===== config.mk =====
export PLATFORM = asap7
export DESIGN_NAME = alarm_time_set
export DESIGN_NICKNAME = d
export VERILOG_FILES = /design/src/rtl/alarm_time_set.sv
export SDC_FILE = /design/constraint.sdc
export NUM_CORES = 1
export LEC_CHECK = 0
export BUFFER_PORTS_ARGS = -buffer_cell BUFx2_ASAP7_75t_R
export CORE_ASPECT_RATIO = 1.4
export CORE_MARGIN = 1
export CORE_UTILIZATION = 25
export CORNER = BC
export DETAILED_ROUTE_END_ITERATION = 10
export GPL_ROUTABILITY_DRIVEN = 0
export PLACE_DENSITY = 0.4
export SYNTH_ARGS = -nofsm -noshare
export SYNTH_HDL_FRONTEND = slang
export SYNTH_SLANG_ARGS = --single-unit
export TNS_END_PERCENT = 30

===== constraint.sdc =====
# times in ps, capacitances in fF
create_clock -name clock -period 290 [get_ports clock]
set_clock_uncertainty 20 [all_clocks]
set_input_delay 0 -clock clock [delete_from_list [all_inputs] [get_ports clock]]
set_output_delay 0 -clock clock [all_outputs]
set_load 1 [all_outputs]

===== src/rtl/alarm_time_set.sv =====
`default_nettype none
// ============================================================================
// Module      : alarm_time_set
// Description : Alarm hour/minute setter with up/down auto-repeat stepping and
//               a ring/snooze/timeout state machine. Optional macro
//               ALARM_12H_EN adds a 12-hour view of the alarm hour.
// Revision    : 1.0 - initial release
// ============================================================================
module alarm_time_set #(
    parameter int W            = 6,
    parameter int HOUR_MOD     = 24,
    parameter int MIN_MOD      = 60,
    parameter int REPEAT_DELAY = 6,
    parameter int REPEAT_RATE  = 2,
    parameter int RING_TICKS   = 180,
    parameter int SNOOZE_MIN   = 5
) (
    input  logic         clock,
    input  logic         reset_hour,
    input  logic         enable,
    input  logic         sel_field,
    input  logic         btn_up,
    input  logic         btn_down,
    input  logic         alarm_on,
    input  logic         snooze,
    input  logic         stop,
    input  logic [W-1:0] cur_hour,
    input  logic [W-1:0] cur_min,
    input  logic [W-1:0] cur_sec,
    output logic [W-1:0] alarm_hour,
    output logic [W-1:0] alarm_min,
    output logic         ringing,
    output logic         snoozing
`ifdef ALARM_12H_EN
    ,
    output logic [W-1:0] alarm_hour12,
    output logic         alarm_pm
`endif
);

    localparam int RPT_W  = $clog2(REPEAT_DELAY + REPEAT_RATE + 1);
    localparam int RING_W = $clog2(RING_TICKS + 1);

    localparam logic [RPT_W-1:0]  RPT_FIRE  = RPT_W'(REPEAT_DELAY);
    localparam logic [RPT_W-1:0]  RPT_LAST  = RPT_W'(REPEAT_DELAY + REPEAT_RATE - 1);
    localparam logic [RING_W-1:0] RING_LAST = RING_W'(RING_TICKS - 1);
    localparam logic [W-1:0]      HOUR_MAX  = W'(HOUR_MOD - 1);
    localparam logic [W-1:0]      MIN_MAX   = W'(MIN_MOD - 1);
    localparam logic [W:0]        SNZ_ADD   = (W+1)'(SNOOZE_MIN);
    localparam logic [W:0]        MIN_MOD_X = (W+1)'(MIN_MOD);

    typedef enum logic [1:0] {
        IDLE   = 2'd0,
        RING   = 2'd1,
        SNOOZE = 2'd2
    } state_t;

    state_t            state, next_state;
    logic              up_q, down_q, sel_q;
    logic [RPT_W-1:0]  rpt_cnt, rpt_next;
    logic [RING_W-1:0] ring_cnt;
    logic [W-1:0]      snz_hour, snz_min, snz_hour_next, snz_min_next;
    logic [W:0]        snz_sum;
    logic              snz_wrap, snz_load, snz_hit, match;
    logic              rpt_active, rpt_fire, up_step, down_step;
    logic [W-1:0]      hour_inc, hour_dec, min_inc, min_dec;

    // Repeat counter runs only while a single button is held on a stable field.
    always_comb begin
        rpt_active = enable && (btn_up ^ btn_down) && (sel_field == sel_q);
        rpt_fire   = rpt_active && (rpt_cnt == RPT_FIRE);
        up_step    = enable && btn_up && !btn_down && (!up_q || rpt_fire);
        down_step  = enable && btn_down && !btn_up && (!down_q || rpt_fire);
        if (!rpt_active)
            rpt_next = '0;
        else if (rpt_cnt == RPT_LAST)
            rpt_next = RPT_FIRE;
        else
            rpt_next = rpt_cnt + RPT_W'(1);
    end

    always_comb begin
        hour_inc = (alarm_hour == HOUR_MAX) ? '0 : alarm_hour + W'(1);
        hour_dec = (alarm_hour == '0) ? HOUR_MAX : alarm_hour - W'(1);
        min_inc  = (alarm_min == MIN_MAX) ? '0 : alarm_min + W'(1);
        min_dec  = (alarm_min == '0) ? MIN_MAX : alarm_min - W'(1);
    end

    // Snooze target: current time plus SNOOZE_MIN, carrying into the hour.
    always_comb begin
        snz_sum       = {1'b0, cur_min} + SNZ_ADD;
        snz_wrap      = (snz_sum >= MIN_MOD_X);
        snz_min_next  = W'(snz_wrap ? snz_sum - MIN_MOD_X : snz_sum);
        snz_hour_next = !snz_wrap ? cur_hour :
                        (cur_hour == HOUR_MAX) ? '0 : cur_hour + W'(1);
        match   = alarm_on && !enable && (cur_hour == alarm_hour) &&
                  (cur_min == alarm_min) && (cur_sec == '0);
        snz_hit = (cur_hour == snz_hour) && (cur_min == snz_min) && (cur_sec == '0);
    end

    always_comb begin
        next_state = state;
        snz_load   = 1'b0;
        case (state)
            IDLE:
                if (match)
                    next_state = RING;
            RING:
                if (stop)
                    next_state = IDLE;
                else if (snooze) begin
                    next_state = SNOOZE;
                    snz_load   = 1'b1;
                end else if (ring_cnt == RING_LAST)
                    next_state = IDLE;
            SNOOZE:
                if (stop)
                    next_state = IDLE;
                else if (snz_hit)
                    next_state = RING;
            default:
                next_state = IDLE;
        endcase
        if (!alarm_on || enable)
            next_state = IDLE;
    end

    always_ff @(posedge clock or posedge reset_hour) begin
        if (reset_hour) begin
            state      <= IDLE;
            up_q       <= 1'b0;
            down_q     <= 1'b0;
            sel_q      <= 1'b0;
            rpt_cnt    <= '0;
            ring_cnt   <= '0;
            snz_hour   <= '0;
            snz_min    <= '0;
            alarm_hour <= '0;
            alarm_min  <= '0;
            ringing    <= 1'b0;
            snoozing   <= 1'b0;
        end else begin
            state    <= next_state;
            up_q     <= btn_up;
            down_q   <= btn_down;
            sel_q    <= sel_field;
            rpt_cnt  <= rpt_next;
            ring_cnt <= (state == RING && next_state == RING) ? ring_cnt + RING_W'(1) : '0;
            ringing  <= (next_state == RING);
            snoozing <= (next_state == SNOOZE);
            if (snz_load) begin
                snz_hour <= snz_hour_next;
                snz_min  <= snz_min_next;
            end else if (next_state == IDLE) begin
                snz_hour <= '0;
                snz_min  <= '0;
            end
            if (up_step || down_step) begin
                if (!sel_field)
                    alarm_hour <= up_step ? hour_inc : hour_dec;
                else
                    alarm_min  <= up_step ? min_inc : min_dec;
            end
        end
    end

`ifdef ALARM_12H_EN
    generate
        if (HOUR_MOD != 24) begin : g_bad_hour_mod
            $error("ALARM_12H_EN requires HOUR_MOD == 24");
        end
    endgenerate

    always_comb begin
        alarm_pm = (alarm_hour >= W'(12));
        if (alarm_hour == '0)
            alarm_hour12 = W'(12);
        else if (alarm_hour > W'(12))
            alarm_hour12 = alarm_hour - W'(12);
        else
            alarm_hour12 = alarm_hour;
    end
`endif

endmodule
`default_nettype wire

==> out/metrics.cfg, run 1 <==
[global_route]
grt_pass1_wl_mm=1.74
use_m2_pct=12.1
grt_use_total_pct=5.74
gr-usage-m4_pct=1.01
grt_max_degree=42
grt-ovfl-total=0
grt_pass1_vias=3391
m3_usage_pct=13.0
top_usage_layer=M3

[min_path]
hold_path_class=input port to asynchronous set/reset pin

[yosys]
async_flop_share_pct=100
synth_seq_area_share_pct=34.0
yosysMostFrequentCell=INVx1
syn_area_sq_um=45.7
ys_ff_latch=41
synth_commonest_cells=INVx1, DFFASRHQNx1, AO21x1, AND3x1, XNOR2x2
synthTopCellsByArea=DFFASRHQNx1, XNOR2x2, XOR2x2, AO21x1, AND3x1
syn_inst=340
synth_top_area_share_pct=34.0
dominantRegCellSynth=DFFASRHQNx1
yosysWarnings=1
yosys.area.top_type=DFFASRHQNx1
synth_cell_types=41
syn_area_per_cell_sq_um=0.135

[setup_path]
critPathMostFrequentCell=AND4x1
worstSetupPathType=flip-flop to flip-flop
cp.required_ps=300
worstPathMaxFanout=12
cp.buffers_inverters=1
crit_family=simple AND/OR/NAND/NOR gates
crit_arrival_ps=256
worstSetupEndpointType=flip-flop
slowest_stage=DFFASRHQNx1
crit_chain=XOR2x2 -> AND4x1 -> AND4x1 -> AO31x2 -> OR3x2 -> AO22x2 -> BUFx2
setup.worst_path.start_class=flip-flop
cpPeakStageDelay_ps=60

[cts]
cts-root-buf=BUFx4
cts_inserted_buffers=5
cts_tree=done
cts_setup_buffers=0
clock_latency_ps=43
htree_levels=2
clkSinkCount=41
cts.clk_slew.worst_paths_ps=19
clock_tree.buffer_depth=2
cts_resized=0

[floorplanning]
floorplan.initialDensity_pct=25.6
ios=41
row_count=58
core_area_sq_um=178
die_y_um=18.0
design.die.area_sq_um=242
die-width_um=13.4

[pwr]
powerDensity_nw_per_um2=11900
swShare_pct=38.5
pwr-share-seq_pct=32.5
vdd_drop_max_uv=2510
p_switching_mw=0.268
combPwrFrac_pct=46.7
power_frac_clock_pct=20.8
p_int_mw=0.428
power_leakage_nw=31.3

[drt]
antenna_left=0
drt_iter0_drc=105
drc_errors=0
drt-vias-per-instance=5.94
wirelength_mm=1.11
first_pass_iters=3
vias=3564
wl_per_cell_um=1.84

[timing]
slew_violations=0
finalSetupViolations=0
slew_headroom_pct=67.5
tightestPinTransition_ps=104
holdWs_ps=-2.36
fmax_mhz=4070
setup_tns_ps=0
rsz0062_at_grt=false
hold_viol=5
layout_min_cycle_time_ps=246
fin_crit_sh_pct=84.8

[outcome]
violations=negative hold slack
status=complete, but fails checks

[layout]
layout-drive-gt1-share_pct=45.5
syn_to_final_growth_pct=27.7
fin_nets=510
antenna_cells=0
fin_util_pct=32.7
fill_cells=908

[placed_design]
numPortBuffers=40
dp_hpwl_um=795

[run]
drv_cap=0

## cell usage in the layout, fill, tap and decap left out, types with 3 or more instances in the layout
| cell type | Yosys | final |
|---|---|---|
| BUFx2 | 14 | 113 |
| INVx1 | 44 | 44 |
| DFFASRHQNx1 | 41 | 41 |
| TIEHIx1 | 1 | 41 |
| AO21x1 | 23 | 23 |
| AND3x1 | 22 | 22 |
| XNOR2x2 | 19 | 19 |
| NOR2x1 | 18 | 18 |
| OR3x1 | 15 | 15 |
| XOR2x2 | 14 | 14 |
| OA211x2 | 14 | 14 |
| OR4x1 | 12 | 12 |
| AND2x2 | 12 | 12 |
| NAND2x1 | 12 | 12 |
| OA21x2 | 11 | 11 |
| AO22x2 | 9 | 9 |
| AND4x1 | 6 | 6 |
| OR2x2 | 6 | 6 |
| BUFx4 | 0 | 5 |
| BUFx3 | 2 | 5 |
| AOI21x1 | 4 | 4 |
| AO22x1 | 3 | 3 |
| XOR2x1 | 3 | 3 |
| OAI21x1 | 3 | 3 |
| OAI22x1 | 3 | 3 |
## final cells by class
cell class	count	area [sq um]	area share [%]
clock inverter	2	0.146	0.250
inverter	45	1.98	3.40
timing repair buffer	118	8.68	14.9
sequential	41	15.5	26.6
tap	116	3.38	5.79
clock buffer	6	0.744	1.27
multi-input combinational	231	26.1	44.7
tie	41	1.79	3.07
## cell families (layout without fill, tap and decap cells)
family | Yosys count | in the layout | synth area share, %
AOI/OAI and AO/OA | 81 | 81 | 20.5
xor gates and xnor gates | 38 | 38 | 13.5
buffers and inverters | 67 | 171 | 8.80
DFF | 41 | 41 | 34.0
other | 1 | 41 | 0.0956
and+or+nand+nor | 112 | 112 | 23.1
## path summary, 6_finish.rpt
check	start	endpoint	slack (ps)	cells past startpoint
max	alarm_min[3]	snz_min[3]	44	7
min	reset_hour	ring_cnt[5]	-2	6
max reg2reg	alarm_min[3]	snz_min[3]	44	7
min reg2reg	ring_cnt[6]	ring_cnt[6]	32	2
max in group asynchronous	reset_hour	ring_cnt[6]	204	7
min in group clock	stop	ring_cnt[2]	2	5
## stage by stage
stage                     power, mW  area, sq um  setup slack [ps]  cells
after floorplan               0.479         47.5              67.2    380
after global placement        0.539         52.2              54.7    519
after detailed placement      0.538         52.2              52.5    519
after CTS                     0.705         58.4              43.2    600
after global routing          0.726         58.4              35.8    600
final                         0.696         58.4              44.1    600
## state kept, by name (all words and copies together), names as in the netlist
signal and count:
alarm_min 6, snz_min 6, sel_q 1, rpt_cnt 4
ring_cnt 8, snoozing 1, down_q 1, alarm_hour 6
up_q 1, ringing 1, snz_hour 6
## power by group through the flow
| stage | registers (mW) | clock network, mW | logic [mW] |
|---|---|---|---|
| global route | 0.229 | 0.156 | 0.341 |
| finish | 0.226 | 0.145 | 0.325 |
| detailed placement | 0.231 | 0 | 0.307 |
| CTS | 0.227 | 0.150 | 0.328 |
| floorplan | 0.206 | 0 | 0.273 |
| global placement | 0.231 | 0 | 0.308 |
## worst reg2reg max path, stage by stage (launching register included)
cell         delay [ps]
DFFASRHQNx1          60
XOR2x2               32
AND4x1               20
AND4x1               25
AO31x2               18
OR3x2                24
AO22x2               23
BUFx2                13
## metal layers
layer	vias to the layer above	wire, um
M1	1410	-
M2	2002	425
M3	128	607
M4	24	48
M5	0	26
M6	0	0
M7	-	0
## timing repair
item / 4_1_cts / 5_1_grt
setup endpoints to repair: 0 / 0
hold endpoints to repair: 74 / 0
hold buffers: 73 / 0
(Power assumes the default switching activity.)
==> run 2: changes to the inputs <==
Clock period 290 ps to 250 ps, I/O delays scaled along.
==> run 2 against run 1 <==
Compared with the run above: the run still ends with negative hold slack unresolved; register-to-register slack got worse by 32 ps; first-iteration DRC count decreased by 9.5%; highest routed layer unchanged; count of clock-buffer cells in the layout increased by 1; hold slack improved by 1.5 ps; worst setup slack got worse by 32 ps; critical endpoint is now snz_min[0]; combinational power increased by 34%; cell area increased by 2.6%.
==> out/metrics.cfg, run 2 (synthesis results as in run 1) <==
[cts]
cts-root-buf=BUFx4
htree_levels=2
cts_tree=done
cts_inserted_buffers=5
cts.clk_slew.worst_paths_ps=20
clock_latency_ps=44
clkSinkCount=41
cts_resized=0
clock_tree.buffer_depth=2

[min_path]
hold_path_class=input port to asynchronous set/reset pin

[layout]
final_cell_mix=BUFx2, INVx1, DFFASRHQNx1, TIEHIx1, AO21x1
antenna_cells=0
largest_reg_flops=8
layout-drive-gt1-share_pct=47.1
final_cells=615
syn_to_final_growth_pct=31.0
layout_commonest_cell=BUFx2
fin_nets=525
largest_register=ring_cnt
fin_util_pct=33.6

[setup_path]
reg2reg_to=snz_min[0]
crit_chain=INVx1 -> OR4x1 -> OA211x2 -> AO31x2 -> OR3x2 -> AO22x2 -> BUFx2
worstSetupPathType=flip-flop to flip-flop
crit_arrival_ps=260
worstPathMaxFanout=12
cpPeakStageDelay_ps=52
worstSetupEndpointType=flip-flop
setup.worst_path.start_class=flip-flop
reg2reg_depth=7
slowest_stage=DFFASRHQNx1
r2r_slack_ps=12
cp.required_ps=272
r2r_start=ring_cnt[3]

[timing]
slew_headroom_pct=69.5
finalSetupViolations=0
hold_viol=1
layout_min_cycle_time_ps=238
slew_violations=0
rsz0062_at_grt=false
holdWs_ps=-0.869
fin_crit_sh_pct=95.3
tightestPinTransition_ps=97.5
fmax_mhz=4200
setup_tns_ps=0

[global_route]
grt_pass1_wl_mm=1.69
grt_use_total_pct=5.49
grt_max_degree=41
grt_pass1_vias=3512
grt-ovfl-total=0

[drt]
wirelength_mm=1.07
m2Wirelength_um=392
vias=3627
drc_errors=0
drt-vias-per-instance=5.90
wl_m4_um=55
first_pass_iters=4
wl_m3_um=594
drt_iter0_drc=95
wl_per_cell_um=1.74
antenna_left=0

[placed_design]
numPortBuffers=40
dp_hpwl_um=790
dp.cells=529

[floorplanning]
floorplan.initialDensity_pct=25.6
die-width_um=13.4
die_y_um=18.0
design.die.area_sq_um=242
row_count=58
core_area_sq_um=178
ios=41

[pwr]
p_int_mw=0.544
power_leakage_nw=32.7
p_switching_mw=0.316
combPwrFrac_pct=50.4
pwr-share-seq_pct=27.0
powerDensity_nw_per_um2=14300
power_frac_clock_pct=22.6
swShare_pct=36.7
vdd_drop_max_uv=3450

[run]
drv_cap=0

[outcome]
violations=negative hold slack
status=complete, but fails checks

run 2: cell count changes in the layout (fill, tap and decap cells not counted), sizes merged:
cell  previous run  this run
BUF            124       140
INV             47        46
run 2: how the worst max path moves through the flow:
stage / end / slack, ps / from
final: snz_min[0] / 12 / ring_cnt[3]
after global routing: snz_min[0] / 5 / ring_cnt[0]
after CTS: snz_min[0] / 11 / ring_cnt[0]
after detailed placement: alarm_min[3] / 21 / sel_q
after global placement: alarm_min[3] / 23 / sel_q
after floorplan: snz_hour[0] / 27 / alarm_min[4]
run 2: critical path: cells and delay by family, from the launching register on:
| kind | cells | cell delay, ps |
|---|---|---|
| AND/OR/NAND/NOR | 2 | 62 |
| buffers and inverters | 2 | 21 |
| AO/OA/AOI/OAI | 3 | 78 |
| flip-flops | 1 | 52 |
run 2: through the flow:
stage	hold slack (ps)	area (sq um)	setup WS, ps	power, mW
after global placement	-13.5	53.2	22.6	0.652
after detailed placement	-13.5	53.2	21.2	0.652
after floorplan	-30.0	47.5	27.2	0.555
after global routing	2.24	59.9	5.32	0.896
after CTS	0.0681	59.9	10.6	0.870
final	-0.869	59.9	11.7	0.860
run 2: area by class of cell:
| type | instances | area (sq um) |
|---|---|---|
| inverters | 45 | 1.98 |
| fillers | 907 | 119 |
| flip-flops and latches | 41 | 15.5 |
| clock inverters | 1 | 0.0875 |
| clock buffers | 7 | 0.977 |
| repair buffers | 133 | 10.0 |
| tie cells | 41 | 1.79 |
| well taps | 116 | 3.38 |
| multi-input cells | 231 | 26.1 |
run 2: what timing repair did:
item,in CTS,in global routing
setup endpoints to repair,0,0
hold endpoints to repair,73,0
setup buffers,0,0
hold buffers,78,0
run 2: per-layer routing:
metal  track usage, %  up-vias  part of all wire [%]
M1                  -     1440                     -
M2               10.9     2027                    37
M3               12.8      136                    56
M4               1.18       24                   5.1
M5               1.40        0                   2.4
M6                  0        0                     0
M7                  0        -                     0
run 2: power by group through the flow:
stage	registers [mW]	logic [mW]	clock network [mW]
2_1_floorplan	0.239	0.317	0
3_3_place_gp	0.237	0.414	0
3_5_place_dp	0.238	0.414	0
4_1_cts	0.233	0.438	0.200
5_1_grt	0.234	0.456	0.206
6_report	0.232	0.434	0.194
==> run 3: changes to the inputs <==
Settings changed: PLACE_DENSITY 0.4 to default, PLACE_DENSITY_LB_ADDON from default to 0.2.
==> run 3 against run 2 <==
Compared with the run above: the run still ends with negative hold slack unresolved; die area stayed put; critical path type is now input port to flip-flop; maximum frequency is 1.5% lower; sequential share of layout area is 0.18 points higher; combinational power hardly changed; sequential power hardly changed; count of clock-buffer cells in the layout is 1 higher; routed wire length is 2.5% lower.
==> out/metrics.cfg, run 3 (synthesis results as in run 1) <==
[timing]
tightestPinTransition_ps=102
setup_slack_ps=8.00
setup_tns_ps=0
holdWs_ps=-0.250
slew_violations=0
finalSetupViolations=0
fin_crit_sh_pct=96.8
layout_min_cycle_time_ps=242
rsz0062_at_grt=false
hold_viol=2
fmax_mhz=4130
slew_headroom_pct=68.3

[layout]
layout-drive-gt1-share_pct=46.6
final_cell_mix=BUFx2, INVx1, DFFASRHQNx1, TIEHIx1, AO21x1
fin_nets=520
final_cells=610
largest_reg_flops=8
layout_commonest_cell=BUFx2
fin_util_pct=33.3
largest_register=ring_cnt
syn_to_final_growth_pct=30.1
antenna_cells=0

[cts]
htree_levels=2
clkSinkCount=41
holdBufCountCts=75
cts.clk_slew.worst_paths_ps=19
cts_tree=done
cts_resized=0
clock_tree.buffer_depth=2
clock_latency_ps=43
cts_setup_buffers=0
cts_inserted_buffers=5
cts-root-buf=BUFx4

[global_route]
grt_use_total_pct=5.41
grt_max_degree=42
grt_pass1_wl_mm=1.68
grt_pass1_vias=3515
grt-ovfl-total=0

[floorplanning]
ios=41
floorplan.initialDensity_pct=25.6
design.die.area_sq_um=242
row_count=58
die_y_um=18.0
die-width_um=13.4
core_area_sq_um=178

[run]
drv_cap=0

[drt]
wirelength_mm=1.04
vias=3593
antenna_left=0
drc_errors=0
drt-vias-per-instance=5.89
wl_per_cell_um=1.71
first_pass_iters=3
drt_iter0_drc=115

[pwr]
p_int_mw=0.549
power_leakage_nw=32.4
combPwrFrac_pct=50.2
vdd_drop_max_uv=3140
swShare_pct=36.0
power_frac_clock_pct=22.7
powerDensity_nw_per_um2=14400
p_switching_mw=0.309
pwr-share-seq_pct=27.1

[setup_path]
worstPathMaxFanout=17
crit_arrival_ps=251
worstSetupEndpointType=flip-flop
worstSetupPathType=input port to flip-flop
cp.required_ps=259
setup.worst_path.start_class=input port

[outcome]
violations=negative hold slack
status=complete, but fails checks

[min_path]
hold_path_class=input port to asynchronous set/reset pin

[placed_design]
dp.cells=527
dp_hpwl_um=748
place_ws_ps=16.4
numPortBuffers=40

[run 3: through the flow]
stage | instance area, sq um | power (mW)
after floorplan | 47.5 | 0.555
after global placement | 52.9 | 0.648
after detailed placement | 52.9 | 0.648
after CTS | 59.5 | 0.866
after global routing | 59.5 | 0.894
final | 59.5 | 0.858
[run 3: final cells by class]
| cell class | instances | area, sq um |
|---|---|---|
| clock buffers | 8 | 1.09 |
| fillers | 930 | 119 |
| inverters | 45 | 1.98 |
| multi-input cells | 231 | 26.1 |
| flip-flops and latches | 41 | 15.5 |
| well taps | 116 | 3.38 |
| tie cells | 41 | 1.79 |
| repair buffers | 128 | 9.58 |
[run 3: metal layers]
| metal | up-vias | GRT usage [%] | wire length [um] |
|---|---|---|---|
| M6 | 0 | 0 | 0 |
| M3 | 133 | 12.2 | 563 |
| M7 | - | 0 | 0 |
| M2 | 2009 | 11.4 | 393 |
| M1 | 1428 | - | - |
| M4 | 23 | 1.33 | 62 |
| M5 | 0 | 1.28 | 24 |
[run 3: power by group through the flow]
stage               combinational [mW]  clock [mW]  sequential, mW
floorplan                        0.317           0           0.239
global placement                 0.410           0           0.238
detailed placement               0.409           0           0.239
CTS                              0.433       0.200           0.234
global route                     0.452       0.206           0.235
finish                           0.431       0.195           0.232
[run 3: final timing paths]
path / from / endpoint / slack [ps] / depth (start not counted)
max in group asynchronous: reset_hour / snz_hour[3] / 184 / 6
worst max register to register: ring_cnt[0] / snz_min[0] / 11 / 6
worst min-delay path: reset_hour / ring_cnt[4] / -0.3 / 6
worst min register to register: ring_cnt[2] / ring_cnt[2] / 32 / 2
worst max-delay path: btn_down / alarm_min[3] / 8 / 13
min in group clock: sel_field / sel_q / 4 / 6
[run 3: worst max-delay path, cell delays in order]
cell     delay [ps]
BUFx2            11
BUFx2            12
BUFx2            12
BUFx2            12
BUFx2            16
BUFx2            14
BUFx2            15
XOR2x1           18
AND3x4           23
AO21x2           34
AO22x2           30
NAND2x1          19
AO221x2          27
